--- config.mk ---
export PLATFORM = ihp-sg13g2
export DESIGN_NAME = muldiv_sequencer
export DESIGN_NICKNAME = d
export VERILOG_FILES = /design/src/rtl/muldiv_pkg.sv /design/src/rtl/muldiv_datapath.sv /design/src/rtl/muldiv_sequencer.sv
export SDC_FILE = /design/constraint.sdc
export NUM_CORES = 1
export LEC_CHECK = 0
export ABC_AREA = 1
export BUFFER_PORTS_ARGS = -buffer_cell sg13g2_buf_1
export CORE_MARGIN = 20
export CORE_UTILIZATION = 23
export CTS_BUF_LIST = sg13g2_buf_8 sg13g2_buf_16
export DETAILED_ROUTE_END_ITERATION = 8
export SLEW_MARGIN = 20
export SYNTH_ARGS = -nofsm -noshare
export SYNTH_HDL_FRONTEND = slang
export SYNTH_SLANG_ARGS = --single-unit
--- constraint.sdc ---
create_clock -name clk -period 3.4 [get_ports clk]
set_clock_uncertainty 0.2 [all_clocks]
set_input_delay 0.51 -clock clk [delete_from_list [all_inputs] [get_ports clk]]
set_output_delay 0.51 -clock clk [all_outputs]
set_load 0.01 [all_outputs]
--- src/rtl/muldiv_pkg.sv ---
// Shared definitions for the iterative multiply/divide engine.
// Optional build macro: UNSIGNED_OPS_EN (enables MULTU/DIVU via op[1]).
package muldiv_pkg;

    // Default operand/result word width.
    localparam int WIDTH_DEF = 32;

    // Bit positions inside the 2-bit op field.
    localparam int OP_KIND_BIT = 0;  // 0 = MULT, 1 = DIV
    localparam int OP_UNS_BIT  = 1;  // unsigned select (feature build only)

    // Values of op[OP_KIND_BIT].
    localparam logic OP_MULT = 1'b0;
    localparam logic OP_DIV  = 1'b1;

    // Controller state encoding (3-bit).
    typedef enum logic [2:0] {
        ST_IDLE  = 3'd0,
        ST_CHECK = 3'd1,
        ST_RUN   = 3'd2,
        ST_FIX   = 3'd3,
        ST_DONE  = 3'd4,
        ST_ZDIV  = 3'd5
    } state_t;

endpackage

--- src/rtl/muldiv_datapath.sv ---
// Accumulators, adder/subtractor and sign-correction negators for the
// multiply/divide engine. Driven by load/init/step/fix enables from the
// sequencer. Optional build macro: UNSIGNED_OPS_EN.
module muldiv_datapath
    import muldiv_pkg::*;
#(
    parameter int WIDTH = WIDTH_DEF
) (
    input  logic             clk,
    input  logic             reset,       // synchronous, active low
    input  logic             load,        // capture operands (IDLE + start)
    input  logic             uns_req,     // op[1] at load time
    input  logic [WIDTH-1:0] rs_val,
    input  logic [WIDTH-1:0] rt_val,
    input  logic             is_div,      // latched op kind
    input  logic             init,        // clear/seed accumulators (CHECK)
    input  logic             step,        // one iteration (RUN)
    input  logic             fix,         // sign correction + result register (FIX)
    output logic             divisor_zero,
    output logic [WIDTH-1:0] hi_out,
    output logic [WIDTH-1:0] lo_out
);

    logic             uns_sel;
    logic             sign_a_d, sign_b_d;
    logic [WIDTH-1:0] mag_a_d, mag_b_d;

    logic             sign_a_q, sign_b_q;
    logic [WIDTH-1:0] mag_a_q, mag_b_q;
    logic [WIDTH-1:0] acc_hi_q, acc_lo_q;
    logic [WIDTH-1:0] hi_q, lo_q;

`ifdef UNSIGNED_OPS_EN
    assign uns_sel = uns_req;
`else
    // All operations are signed; op[1] has no effect in this build.
    logic unused_uns_req;
    assign unused_uns_req = uns_req;
    assign uns_sel        = 1'b0;
`endif

    // Operand sign flags and magnitudes; the most negative value maps to
    // itself, which is the correct magnitude when read as unsigned.
    assign sign_a_d = rs_val[WIDTH-1] & ~uns_sel;
    assign sign_b_d = rt_val[WIDTH-1] & ~uns_sel;
    assign mag_a_d  = sign_a_d ? ({WIDTH{1'b0}} - rs_val) : rs_val;
    assign mag_b_d  = sign_b_d ? ({WIDTH{1'b0}} - rt_val) : rt_val;

    assign divisor_zero = (mag_b_q == {WIDTH{1'b0}});

    // Multiply iteration: conditional add with carry, then shift right.
    logic [WIDTH:0] mul_sum;
    assign mul_sum = {1'b0, acc_hi_q} + (acc_lo_q[0] ? {1'b0, mag_a_q} : {(WIDTH+1){1'b0}});

    // Divide iteration: shift {rem,quo} left, trial-subtract the divisor.
    // The partial remainder always stays below the divisor, so the
    // difference fits in WIDTH bits.
    logic [WIDTH:0]   rem_sh;
    logic             rem_ge;
    logic [WIDTH-1:0] rem_diff;
    assign rem_sh   = {acc_hi_q, acc_lo_q[WIDTH-1]};
    assign rem_ge   = (rem_sh >= {1'b0, mag_b_q});
    assign rem_diff = rem_sh[WIDTH-1:0] - mag_b_q;

    // Sign correction of the final accumulator contents.
    logic [2*WIDTH-1:0] prod;
    logic [2*WIDTH-1:0] prod_fix;
    logic [WIDTH-1:0]   quo_fix, rem_fix;
    assign prod     = {acc_hi_q, acc_lo_q};
    assign prod_fix = (sign_a_q ^ sign_b_q) ? ({(2*WIDTH){1'b0}} - prod) : prod;
    assign quo_fix  = (sign_a_q ^ sign_b_q) ? ({WIDTH{1'b0}} - acc_lo_q) : acc_lo_q;
    assign rem_fix  = sign_a_q ? ({WIDTH{1'b0}} - acc_hi_q) : acc_hi_q;

    // Operand capture, iteration and result registers.
    always_ff @(posedge clk) begin
        if (!reset) begin
            sign_a_q <= 1'b0;
            sign_b_q <= 1'b0;
            mag_a_q  <= '0;
            mag_b_q  <= '0;
            acc_hi_q <= '0;
            acc_lo_q <= '0;
            hi_q     <= '0;
            lo_q     <= '0;
        end else begin
            if (load) begin
                sign_a_q <= sign_a_d;
                sign_b_q <= sign_b_d;
                mag_a_q  <= mag_a_d;
                mag_b_q  <= mag_b_d;
            end
            if (init) begin
                acc_hi_q <= '0;
                acc_lo_q <= is_div ? mag_a_q : mag_b_q;
            end else if (step) begin
                if (is_div) begin
                    acc_hi_q <= rem_ge ? rem_diff : rem_sh[WIDTH-1:0];
                    acc_lo_q <= {acc_lo_q[WIDTH-2:0], rem_ge};
                end else begin
                    acc_hi_q <= mul_sum[WIDTH:1];
                    acc_lo_q <= {mul_sum[0], acc_lo_q[WIDTH-1:1]};
                end
            end
            if (fix) begin
                if (is_div) begin
                    hi_q <= rem_fix;
                    lo_q <= quo_fix;
                end else begin
                    hi_q <= prod_fix[2*WIDTH-1:WIDTH];
                    lo_q <= prod_fix[WIDTH-1:0];
                end
            end
        end
    end

    assign hi_out = hi_q;
    assign lo_out = lo_q;

endmodule

--- src/rtl/muldiv_sequencer.sv ---
// Controller for the iterative MULT/DIV engine: accepts a start request,
// runs WIDTH shift-add / restoring-divide iterations in muldiv_datapath,
// and emits done + HI/LO write strobes or a divide-by-zero pulse.
// Optional build macro: UNSIGNED_OPS_EN (op[1] selects MULTU/DIVU).
module muldiv_sequencer
    import muldiv_pkg::*;
#(
    parameter int WIDTH = WIDTH_DEF,
    parameter int CNT_W = 6
) (
    input  logic             clk,
    input  logic             reset,      // synchronous, active low
    input  logic             start,
    input  logic [1:0]       op,
    input  logic [WIDTH-1:0] rs_val,
    input  logic [WIDTH-1:0] rt_val,
    output logic             busy,
    output logic             done,
    output logic             div0,
    output logic             hi_we,
    output logic             lo_we,
    output logic [WIDTH-1:0] hi_out,
    output logic [WIDTH-1:0] lo_out,
    output logic [2:0]       dbg_state   // current controller state
);

    // Handshake: start is a level sampled only while IDLE; acceptance is
    // visible as busy=1 the next cycle. done/div0 are single-cycle pulses
    // with no back-pressure; results stay on hi_out/lo_out until replaced.

    localparam logic [CNT_W-1:0] CNT_LAST = CNT_W'(WIDTH - 1);

    state_t           state_q;
    logic [CNT_W-1:0] cnt_q;
    logic             op_div_q;
    logic             busy_q, done_q, div0_q;

    logic dp_load, dp_init, dp_step, dp_fix;
    logic divisor_zero;

    assign dp_load = (state_q == ST_IDLE) && start;
    assign dp_init = (state_q == ST_CHECK) && !(op_div_q && divisor_zero);
    assign dp_step = (state_q == ST_RUN);
    assign dp_fix  = (state_q == ST_FIX);

    muldiv_datapath #(
        .WIDTH(WIDTH)
    ) u_datapath (
        .clk          (clk),
        .reset        (reset),
        .load         (dp_load),
        .uns_req      (op[OP_UNS_BIT]),
        .rs_val       (rs_val),
        .rt_val       (rt_val),
        .is_div       (op_div_q),
        .init         (dp_init),
        .step         (dp_step),
        .fix          (dp_fix),
        .divisor_zero (divisor_zero),
        .hi_out       (hi_out),
        .lo_out       (lo_out)
    );

    // Controller FSM with iteration counter and registered status outputs.
    always_ff @(posedge clk) begin
        if (!reset) begin
            state_q  <= ST_IDLE;
            cnt_q    <= '0;
            op_div_q <= 1'b0;
            busy_q   <= 1'b0;
            done_q   <= 1'b0;
            div0_q   <= 1'b0;
        end else begin
            done_q <= 1'b0;
            div0_q <= 1'b0;
            case (state_q)
                ST_IDLE: begin
                    if (start) begin
                        op_div_q <= (op[OP_KIND_BIT] == OP_DIV);
                        busy_q   <= 1'b1;
                        state_q  <= ST_CHECK;
                    end
                end
                ST_CHECK: begin
                    if (op_div_q && divisor_zero) begin
                        busy_q  <= 1'b0;
                        div0_q  <= 1'b1;
                        state_q <= ST_ZDIV;
                    end else begin
                        cnt_q   <= '0;
                        state_q <= ST_RUN;
                    end
                end
                ST_RUN: begin
                    cnt_q <= cnt_q + CNT_W'(1);
                    if (cnt_q == CNT_LAST) begin
                        state_q <= ST_FIX;
                    end
                end
                ST_FIX: begin
                    busy_q  <= 1'b0;
                    done_q  <= 1'b1;
                    state_q <= ST_DONE;
                end
                ST_DONE: state_q <= ST_IDLE;
                ST_ZDIV: state_q <= ST_IDLE;
                default: state_q <= ST_IDLE;
            endcase
        end
    end

    assign busy      = busy_q;
    assign done      = done_q;
    assign div0      = div0_q;
    assign hi_we     = done_q;
    assign lo_we     = done_q;
    assign dbg_state = state_q;

endmodule

After elaboration in Yosys (flattened, before gate mapping)
Cells that the tools add are included.
{ "word_totals": {"register_bits": 207, "inputBits": 69, "out_inout_bits": 72, "wordCells": 73} }
{ "classes": {"add_sub_neg": 8, "order_cmp": 1, "eq_ne": 8, "mux": 25, "bitwise": 2, "n_reduce_logical": 15} }
{ "ops": {"columns": ["op", "n"], "rows": [
  ["$mux 32", 13],
  ["$sub 1x32->32 const A", 4],
  ["$mux 64", 1],
  ["$sub 1x64->64 const A", 1],
  ["$add 32x33->33", 1],
  ["$ge 33x32->1", 1],
  ["$logic_not 32->1", 1],
  ["$sub 32x32->32", 1],
  ["$pmux 3 s4", 1],
  ["$pmux 6 s2", 1],
  ["$mux 3", 3],
  ["$reduce_and 2->1", 4],
  ["$add 6x1->6 const B", 1],
  ["$eq 3x2->1 const B", 2],
  ["$eq 6x5->1 const B", 1],
  ["$mux 6", 1],
  ["$mux 1", 4],
  ["$ne 2x1->1 const B", 2],
  ["$ne 2x2->1 const B", 2],
  ["$reduce_bool 2->1", 2],
  ["$eq 3x1->1 const B", 1],
  ["$logic_and 1x1->1", 3],
  ["$logic_not 3->1", 1],
  ["$pmux 1 s3", 1],
  ["6 further kinds", 6]
]} }

Longest topological paths before layout
Gate-level depths: netlist (run 1).
{ "logic_depth": {"depth_word": 5, "depth_mapped": 42} }

Modules after synthesis
Synthesis (run 1) repeated with hierarchy kept, for this count alone.
{ "unflattened": {"hier_cells": 2186, "hier_area_um2": 28022.7} }
{ "by_module_without_submodules": {"columns": ["module", "n_inst", "cells_each", "area_per_inst_um2"], "rows": [
  ["muldiv_datapath", 1, 2108, 26801.6],
  ["muldiv_sequencer", 1, 78, 1221.1]
]} }

Worst setup path before layout (run 1)
No wires, ideal clock.
{ "synth_timing": {"path_kind": "input-to-reg", "from": "in rs_val[2]", "to": "reg u_datapath.mag_a_q[30]", "setup_time_ps": 123, "arrival_time_ps": 2966, "required_time_ps": 3077, "setup_slack_ps": 111, "path_stages": 29, "path_buffers": 0, "path_cell_list": "inv_1 -> nand3_1 -> nand2b_1 -> nor4_1 -> nand3b_1 -> nor2_1 -> inv_1 -> nor3_1 -> nand2b_1 -> nor2_1 -> inv_1 -> nor2_1 -> inv_1 -> nor3_1 -> nand2b_1 -> nor2_1 -> inv_1 -> nor2_2 -> inv_1 -> nor3_1 -> nand2b_1 -> nor2_1 -> inv_1 -> nor4_1 -> nand3b_1 -> nor2_1 -> nor2_1 -> xnor2_1 -> a21oi_1"} }
{ "synth_between": {"elab_chain_cells": 2} }
{ "synth_lines": {"columns": ["item", "line_no", "text"], "rows": [
  ["start: declaration", "muldiv_sequencer.sv:15", "input logic [WIDTH-1:0] rs_val,"],
  ["$sub 1x32->32", "muldiv_datapath.sv:46", "assign mag_a_d = sign_a_d ? ({WIDTH{1'b0}} - rs_val) : rs_val;"],
  ["$mux 32", "muldiv_datapath.sv:46", null],
  ["end signal: assignment", "muldiv_datapath.sv:89", "mag_a_q <= mag_a_d;"],
  ["end: declaration", "muldiv_datapath.sv:29", "logic [WIDTH-1:0] mag_a_q, mag_b_q;"]
]} }
Every way passes these cells.
A chain may end at the register's enable or synchronous reset.

Worst setup path in the final report (run 1)
{ "layout_timing": {"from": "reg u_datapath.mag_b_q[1]", "to": "reg u_datapath.acc_hi_q[15]"} }
{ "layout_between": {"elab_chain_cells": 5, "word_cells_on_any_way": 9} }
{ "layout_lines": {"columns": ["item", "line_no", "text"], "rows": [
  ["start: declaration", "muldiv_datapath.sv:29", null],
  ["start signal: assignment", "muldiv_datapath.sv:90", "mag_b_q <= mag_b_d;"],
  ["branches (longest 5 deep; another with $sub 32x32->32)", null, null],
  ["end signal: assignment", "muldiv_datapath.sv:97", "acc_hi_q <= rem_ge ? rem_diff : rem_sh[WIDTH-1:0];"],
  ["end signal: assignment", "muldiv_datapath.sv:100", "acc_hi_q <= mul_sum[WIDTH:1];"],
  ["end: declaration", "muldiv_datapath.sv:30", "logic [WIDTH-1:0] acc_hi_q, acc_lo_q;"]
]} }
Several ways; the timed one is not identified.

==> results of run 1 <==
-- how the worst max path moves through the flow --
| stage | cells past startpoint | slack [ns] | startpoint | end |
|---|---|---|---|---|
| finish | 47 | -0.67 | u_datapath.mag_b_q[1]$_SDFFE_PN0P_ | u_datapath.acc_hi_q[15]$_SDFFE_PP0P_ |
| global route | 47 | -0.91 | u_datapath.mag_b_q[1]$_SDFFE_PN0P_ | u_datapath.acc_hi_q[15]$_SDFFE_PP0P_ |
| CTS | 31 | -0.11 | u_datapath.acc_lo_q[1]$_SDFFE_PN0P_ | u_datapath.hi_out[31]$_SDFFE_PN0P_ |
| detailed placement | 32 | -0.43 | rs_val[1] | u_datapath.mag_a_q[30]$_SDFFE_PN0P_ |
| global placement | 32 | -0.48 | rs_val[1] | u_datapath.mag_a_q[30]$_SDFFE_PN0P_ |
| floorplan | 29 | 0.11 | rs_val[2] | u_datapath.mag_a_q[30]$_SDFFE_PN0P_ |
-- synth_stat cells, types with 7 or more instances --
cell | count | area, um2
a21oi_1 | 312 | 2830
nand2_1 | 270 | 1960
o21ai_1 | 226 | 2050
dfrbpq_1 | 207 | 10140
nor2_1 | 196 | 1422
inv_1 | 183 | 996.1
xnor2_1 | 122 | 1771
buf_1 | 110 | 798.3
nand3_1 | 75 | 680.4
a22oi_1 | 74 | 802.8
buf_8 | 53 | 1250
nor2b_1 | 50 | 453.6
nor3_1 | 45 | 408.2
nand2b_1 | 38 | 344.7
xor2_1 | 32 | 464.5
nand2_2 | 22 | 239.5
inv_2 | 18 | 130.6
mux2_1 | 18 | 326.6
a21oi_2 | 15 | 217.7
nor4_1 | 14 | 152.4
nand4_1 | 12 | 130.6
nand3b_1 | 9 | 114.3
buf_4 | 8 | 116.1
buf_16 | 7 | 317.5
inv_4 | 7 | 76.20
-- cell type report --
| cell class | count | area, um2 |
|---|---|---|
| Clock buffer | 33 | 1497 |
| Clock inverter | 1 | 5.443 |
| Fill cell | 8375 | 86940 |
| Inverter | 211 | 1315 |
| Multi-Input combinational cell | 1564 | 15220 |
| Sequential cell | 207 | 10140 |
| Tie cell | 207 | 1502 |
| Timing Repair Buffer | 757 | 6225 |
-- layer usage --
| metal | vias to the layer above | part of all wire [%] | global-route usage [%] |
|---|---|---|---|
| Metal5 | - | 0.29 | 0 |
| Metal4 | 42 | 6.7 | 0.1164 |
| Metal3 | 824 | 50 | 12.02 |
| Metal2 | 7507 | 43 | 13.70 |
| Metal1 | 8734 | - | - |
-- repair_timing --
| action | in CTS | in global routing |
|---|---|---|
| gates resized for setup | 39 | 140 |
| endpoints found under the hold margin | 0 | 0 |
| pin swaps | 13 | 68 |
| setup buffers | 149 | 181 |
| endpoints found under the setup margin | 54 | 75 |
-- power breakdown --
group	switching [uW]	internal (uW)
sequential	186	3600
combinational	1600	1290
clock	762	1410
-- worst reg2reg max path: cells and delay by family, from the launching register on --
family | cells | stage delay (ns)
buffers and inverters | 25 | 1.81
AND/OR/NAND/NOR | 19 | 1.50
AO/OA/AOI/OAI | 3 | 0.24
flip-flops | 1 | 0.22
-- metrics by stage --
| step | util (%) | total power [uW] | cells |
|---|---|---|---|
| final | 29.23 | 8852 | 2980 |
| after global routing | 29.23 | 9209 | 2980 |
| after CTS | 27.63 | 8141 | 2835 |
| after detailed placement | 25.40 | 5727 | 2656 |
| after global placement | 25.40 | 5700 | 2656 |
| after floorplan | - | 5184 | 2374 |
-- sequential cells by signal, indices dropped and copies added (netlist names) --
register and flops:
op_div_q 1, busy 1, u_datapath.mag_b_q 32, cnt_q 6, u_datapath.hi_out 32, u_datapath.acc_hi_q 32
div0 1, u_datapath.sign_b_q 1, u_datapath.acc_lo_q 32, u_datapath.lo_out 32, u_datapath.sign_a_q 1, done 1
u_datapath.mag_a_q 32, dbg_state 3
-- kinds of logic (layout without fill, tap and decap cells) --
group	Yosys count	in the layout
compound gates	635	635
xor+xnor	154	154
buf+inv	396	1002
flops	207	207
mux	18	18
other cells	1	207
simple gates	757	757
==> metrics, run 1 <==
DRT Pass-1 Iters=8; CP max-delay cell=dfrbpq_2; Final Hold Fails=0; Num CTS Buffers=31; hold_ws=0.09175 ns; gr usage total=6.429%; critical path start-end classification=register to register; leakage=5.594 uW; r2r startpoint=u_datapath.mag_b_q[1]$_SDFFE_PN0P_; initial antenna violation count=0; period utilization=119.7%; Worst-path clk slew=0.03 ns; Worst Reg2Reg Path Length in Cells=47; library cells used by synthesis=39; crit start category=register; total gr overflow=0; Residual DRC=0; design area=35910 um2; CP bufs+invs=25; CTS H-Tree Depth=2; Max-slew headroom=79.15%; first-pass GRT wire length=114600 um; Die Y=393.7 um; status=finished with violations; Placed Area=31210 um2; worst-path fanout max=3; Via Count=17107; Final nets=3048; DR vias/cell=5.741; Crit path max-delay family=buffers and inverters; wire per inst=27.78 um; FF-to-FF setup slack=-0.67 ns; initial core utilization=23.41%; synthesis warning total=1; max_cap viols=0; Setup WS post-layout=-0.6705 ns; Synth Register Bits=207; most frequent cells in the layout=buf_1, a21oi_1, nand2_1; P per Cell Area=246.5 nW/um2; CTS Hold Bufs=0; multiplexer area fraction after synthesis=1.135%; DR WL Metal4=5562 um; simple-gate area share of the yosys netlist=21.67%; # clock sinks=207; Top-Level Pins=141; Mapped Cells=2168; cell mode on critical path=buf_1; share of layout cells above drive strength 1=9.128%; Achievable Freq=245.7 MHz; # Taps=0; Setup TNS=-16.81 ns; Root Buffer=buf_16; hold path cells=2; die area=155000 um2; Iter 0 DRT Violations=964; WHS Endpoint=cnt_q[3]$_SDFFE_PN0P_; syn avg cell area=13.27 um2; min-delay src=cnt_q[3]$_SDFFE_PN0P_; n_diodes=0; # setup viols final=50; WL Metal3=41190 um; reg2reg end=u_datapath.acc_hi_q[15]$_SDFFE_PP0P_; required time of the critical path=3.34 ns; max-fanout violation count=0; Routed WL=82780 um; post-synthesis compound-gate area fraction=20.90%; combinational family with the most area after synthesis=simple AND/OR/NAND/NOR gates; Final Critical Period=4.070 ns; Worst path max stage delay=0.22 ns; VDD IR max=7.191 mV; vias in the first global route=15909; Primary FF master, synth=dfrbpq_1; HP Class=register to register; clock tree from TritonCTS=done; Metal2 wire length=35780 um; Antenna Violating Nets Remaining=0; IO Port Bufs=139; DP HPWL=63890 um; pins over their slew limit=0; Core ar.=122900 um2; Die W=393.7 um; Area growth syn-to-layout=24.85%; worst slew pin tran=0.5229 ns; Place WS=-0.4297 ns; endpoint class of the critical path=register; arrival time worst endpoint=4.01 ns; most common cell after layout, fill and taps aside=buf_1; floorplan row count=92; Cell Area, Synth=28770 um2; RSZ-0062 raised after global routing=true; largest net degree at the start of global routing=9; GPL Wtd Cong=0.4974; sequential area share after synthesis=35.26%; worst skew pair latency=0.26 ns; largest buffer count on any clock path=3; failing checks=negative setup slack; post-synthesis xor/xnor area fraction=7.772%
(Power assumes the default switching activity.)
==> run 2: changes to the inputs <==
- CORE_UTILIZATION: 23 -> 30
- clock period: 3.4 -> 3.9 ns (I/O delays scaled with it)
==> metrics, run 2 (synthesis gave the netlist of run 1 again) <==
max-fanout violation count=0 (unchanged); VDD IR max=2.719 mV (-62%); Setup TNS=-0.2472 ns (+16.56 ns); DRT Pass-1 Iters=5 (-3); status=finished with violations; Via Count=15308 (-11%); most common cell after layout, fill and taps aside=buf_1; Achievable Freq=241.1 MHz (-1.9%); Setup WS post-layout=-0.2472 ns (+0.4233 ns); Top-Level Pins=141 (unchanged); Final nets=2715 (-11%); critical path start-end classification=register to register; Worst-path clk slew=0.03 ns (about the same); Root Buffer=buf_16; Num CTS Buffers=31 (unchanged); Die Y=349.7 um (-11%); # clock sinks=207 (unchanged); # Taps=0 (unchanged); Final Critical Period=4.147 ns (+0.07673 ns); worst slew pin tran=0.5637 ns (+0.04081 ns); Die W=349.7 um (-11%); endpoint class of the critical path=register; DR vias/cell=5.783 (+0.74%); vias in the first global route=14912 (-6.3%); gr usage total=7.188% (+0.76 points); Max-slew headroom=77.52% (-1.6 points); RSZ-0062 raised after global routing=true; Routed WL=70520 um (-15%); pins over their slew limit=0 (unchanged); first-pass GRT wire length=101900 um (-11%); die area=122300 um2 (-21%); clock tree from TritonCTS=done; max_cap viols=0 (unchanged); floorplan row count=81 (-12%); CP max-delay cell=dfrbpq_2; Residual DRC=0 (unchanged); largest buffer count on any clock path=3 (unchanged); DP HPWL=58160 um (-9.0%); Core ar.=94650 um2 (-23%); GPL Wtd Cong=0.5126 (+3.1%); leakage=3.985 uW (-29%); Area growth syn-to-layout=13.44%; Final Hold Fails=0 (unchanged); Antenna Violating Nets Remaining=0 (unchanged); arrival time worst endpoint=4.07 ns (+0.06 ns); IO Port Bufs=139 (unchanged); Final Non-Filler Cells=2647 (-11%); # setup viols final=1 (-98%); Inst Count DP=2527 (-4.9%); HP Class=register to register; n_diodes=0 (unchanged); required time of the critical path=3.82 ns (+0.48 ns); worst-path fanout max=3 (unchanged); initial antenna violation count=0 (unchanged); cell mode on critical path=buf_1; CTS H-Tree Depth=2 (unchanged); initial core utilization=30.39% (+7.0 points); P per Cell Area=213.8 nW/um2 (-13%); crit start category=register; wire per inst=26.64 um (-4.1%); period utilization=106.3% (-13 points); share of layout cells above drive strength 1=6.573% (-2.6 points); Worst path max stage delay=0.19 ns (-0.03 ns); failing checks=negative setup slack; total gr overflow=0 (unchanged); largest net degree at the start of global routing=9 (unchanged); Iter 0 DRT Violations=882 (-8.5%); worst skew pair latency=0.26 ns (about the same); most frequent cells in the layout=buf_1, a21oi_1, nand2_1
## run 2: worst max-delay path: cells and delay by family, from the launching register on
| kind | cells | cell delay, ns |
|---|---|---|
| xor+xnor | 1 | 0.10 |
| simple gates | 6 | 0.65 |
| flops | 1 | 0.19 |
| compound gates | 1 | 0.07 |
| buf+inv | 38 | 2.77 |
## run 2: final timing paths
kind	startpoint	slack, ns	cells after the start	endpoint
worst max-delay path	u_datapath.acc_lo_q[1]$_SDFFE_PN0P_	-0.25	46	u_datapath.lo_out[10]$_SDFFE_PN0P_
worst min register to register	cnt_q[3]$_SDFFE_PN0P_	0.09	2	cnt_q[3]$_SDFFE_PN0P_
worst max register to register	u_datapath.acc_lo_q[1]$_SDFFE_PN0P_	-0.25	46	u_datapath.lo_out[10]$_SDFFE_PN0P_
worst min-delay path	cnt_q[3]$_SDFFE_PN0P_	0.09	2	cnt_q[3]$_SDFFE_PN0P_
## run 2: repair_timing
action / 4_1_cts / 5_1_grt
endpoints found under the setup margin: 6 / 56
setup buffers: 0 / 86
pin swaps: 1 / 32
hold buffers: 0 / 0
gates cloned: 0 / 0
gates resized for setup: 1 / 56
## run 2: where the power goes
group	internal, uW	switching (uW)	total, uW
Combinational	687	1090	1780
Clock	1230	662	1900
Sequential	3140	168	3300
## run 2: cell type report
cell class	instances	area (um2)
multi-input combinational	1564	14960
fill	6376	62020
tie	207	1502
clock buffer	33	1497
clock inverter	1	5.443
timing repair buffer	424	3251
inverter	211	1268
sequential	207	10150
## run 2: metrics by stage
stage | utilization [%] | power, uW | hold slack [ns] | setup WS [ns] | area, um2
after CTS | 33.55 | 6772 | 0.08711 | 0.001181 | 31750
final | 34.48 | 6975 | 0.08795 | -0.2472 | 32630
after global placement | 31.95 | 4860 | 0.07765 | 0.02915 | 30240
after floorplan | - | 4520 | 0.06455 | 0.5360 | 30260
after global routing | 34.48 | 7260 | 0.1119 | -0.4766 | 32630
after detailed placement | 31.96 | 4879 | 0.07964 | -0.05775 | 30250
## run 2: routing by layer
| metal | vias to the layer above | wire, um | global-route usage, % |
|---|---|---|---|
| Metal2 | 6844 | 32280 | 15.40 |
| Metal1 | 8059 | - | - |
| Metal3 | 397 | 35750 | 13.40 |
| Metal4 | 8 | 2415 | 0.09003 |
| Metal5 | - | 68 | 0 |
==> run 3: changes to the inputs <==
- CORE_ASPECT_RATIO: unset -> 0.5
- CTS_CLUSTER_SIZE: unset -> 5
==> metrics, run 3 (synthesis gave the netlist of run 1 again) <==
Worst Reg2Reg Path Length in Cells=30 (-35%); total gr overflow=0 (unchanged); DP HPWL=61850 um (+6.3%); Die Y=259.0 um (-26%); die area=123800 um2 (+1.2%); leakage=3.949 uW (-0.90%); crit start category=register; Worst-path clk slew=0.02 ns (about the same); Inst Count DP=2510 (-0.67%); period utilization=99.38% (-7.0 points); Final Critical Period=3.876 ns (-0.2713 ns); Final Non-Filler Cells=2623 (-0.91%); initial antenna violation count=0 (unchanged); CTS H-Tree Depth=3 (+1); Iter 0 DRT Violations=894 (+1.4%); Routed WL=75170 um (+6.6%); most frequent cells in the layout=buf_1, a21oi_1, nand2_1; Setup TNS=0 ns (+0.2472 ns); WHS Endpoint=cnt_q[3]$_SDFFE_PN0P_; worst slew pin tran=0.5149 ns (-0.04881 ns); hold_ws=0.08953 ns (+0.001577 ns); largest buffer count on any clock path=3 (unchanged); Num CTS Buffers=51 (+65%); vias in the first global route=15280 (+2.5%); clock tree from TritonCTS=done; Reg power frac=41.7% (-5.7 points); critical path start-end classification=register to register; FF-to-FF setup slack=0.02 ns (+0.27 ns); DR vias/cell=5.955 (+3.0%); VDD IR max=11.44 mV (+320%); min-delay src=cnt_q[3]$_SDFFE_PN0P_; first-pass GRT wire length=109500 um (+7.4%); RSZ-0062 raised after global routing=true; # clock sinks=207 (unchanged); DRT Pass-1 Iters=4 (-1); Final nets=2687 (-1.0%); Die W=477.9 um (+37%); internal power=5872 uW (+16%); # Taps=0 (unchanged); Psw=2054 uW (+7.1%); FILL cells=6242 (-2.1%); Place WS=-0.08073 ns (-0.02298 ns); Achievable Freq=258.0 MHz (+7.0%); HP Class=register to register; worst-path fanout max=4 (+1); Gate power share=20.7% (-4.8 points); Via Count=15621 (+2.0%); max_cap viols=0 (unchanged); Top-Level Pins=141 (unchanged); Setup WS post-layout=0.02411 ns (+0.2713 ns); P per Cell Area=238.3 nW/um2 (+11%); largest net degree at the start of global routing=9 (unchanged); required time of the critical path=3.83 ns (about the same); Final Hold Fails=0 (unchanged); hold path cells=2 (unchanged); Root Buffer=buf_16; Worst path max stage delay=0.21 ns (+0.02 ns); # setup viols final=0 (-1); r2r startpoint=u_datapath.acc_lo_q[0]$_SDFFE_PN0P_; most common cell after layout, fill and taps aside=buf_1; IO Port Bufs=139 (unchanged); Sw Share=25.90% (-1.6 points); worst skew pair latency=0.28 ns (+0.02 ns); CP max-delay cell=dfrbpq_2; reg2reg end=u_datapath.hi_out[27]$_SDFFE_PN0P_; initial core utilization=30.53% (+0.14 points); Max-slew headroom=79.46% (+1.9 points); Clk pwr share=37.6% (+10 points); pins over their slew limit=0 (unchanged); gr usage total=7.623% (+0.44 points); max-fanout violation count=0 (unchanged); GPL Wtd Cong=0.5402 (+5.4%); arrival time worst endpoint=3.81 ns (-0.26 ns); share of layout cells above drive strength 1=7.129% (+0.56 points); wire per inst=28.66 um (+7.6%); cell mode on critical path=nand2_2; Core ar.=94220 um2 (-0.45%); n_diodes=0 (unchanged); Antenna Violating Nets Remaining=0 (unchanged); status=completed; floorplan row count=57 (-30%); endpoint class of the critical path=register; total power=7930 uW (+14%); Residual DRC=0 (unchanged); Area growth syn-to-layout=15.68%
==> run 3: critical path: cells and delay by family, from the launching register on <==
family / cells / cell delay [ns]
simple gates: 21 / 2.54
xor+xnor: 1 / 0.13
compound gates: 4 / 0.38
buf+inv: 4 / 0.25
flops: 1 / 0.21
==> run 3: cell type report <==
cell class,instances,area [um2],area share (%)
Multi-Input combinational cell,1564,14970,44.97
Sequential cell,207,10140,30.49
Timing Repair Buffer,376,2791,8.386
Clock buffer,58,2609,7.841
Tie cell,207,1502,4.515
Inverter,211,1265,3.800
==> run 3: timing repair <==
action | in CTS | in global routing
setup buffers | 1 | 54
hold endpoints to repair | 0 | 0
resized for setup | 0 | 51
pin swaps | 0 | 25
hold buffers | 0 | 0
setup endpoints to repair | 10 | 60
==> run 3: worst max path at each step <==
stage | startpoint | to | cells past startpoint
2_1_floorplan | rs_val[2] | u_datapath.mag_a_q[30]$_SDFFE_PN0P_ | 29
3_3_place_gp | rs_val[0] | u_datapath.mag_a_q[30]$_SDFFE_PN0P_ | 30
3_5_place_dp | rs_val[0] | u_datapath.mag_a_q[30]$_SDFFE_PN0P_ | 30
4_1_cts | u_datapath.acc_lo_q[0]$_SDFFE_PN0P_ | u_datapath.acc_hi_q[30]$_SDFFE_PP0P_ | 38
5_1_grt | u_datapath.acc_lo_q[0]$_SDFFE_PN0P_ | u_datapath.hi_out[31]$_SDFFE_PN0P_ | 31
6_report | u_datapath.acc_lo_q[0]$_SDFFE_PN0P_ | u_datapath.hi_out[27]$_SDFFE_PN0P_ | 30
==> run 3: per-stage QoR <==
step / util, % / area [um2]
after floorplan: - / 30260
after global placement: 31.89 / 30050
after detailed placement: 31.89 / 30050
after CTS: 34.67 / 32670
after global routing: 35.32 / 33280
final: 35.32 / 33280
==> run 3: layer usage <==
metal / vias to the layer above / global-route usage [%] / routed length (um)
Metal1: 8029 / - / -
Metal2: 7076 / 17.41 / 35760
Metal3: 497 / 13.33 / 36180
Metal4: 19 / 0.1795 / 3096
Metal5: - / 0 / 131
==> run 3: power groups by stage <==
stage	clock, uW	combinational [uW]	sequential [uW]
2_1_floorplan	0	1300	3220
3_3_place_gp	0	1500	3320
3_5_place_dp	0	1520	3330
4_1_cts	2990	1530	3310
5_1_grt	3080	1820	3330
6_report	2980	1640	3310
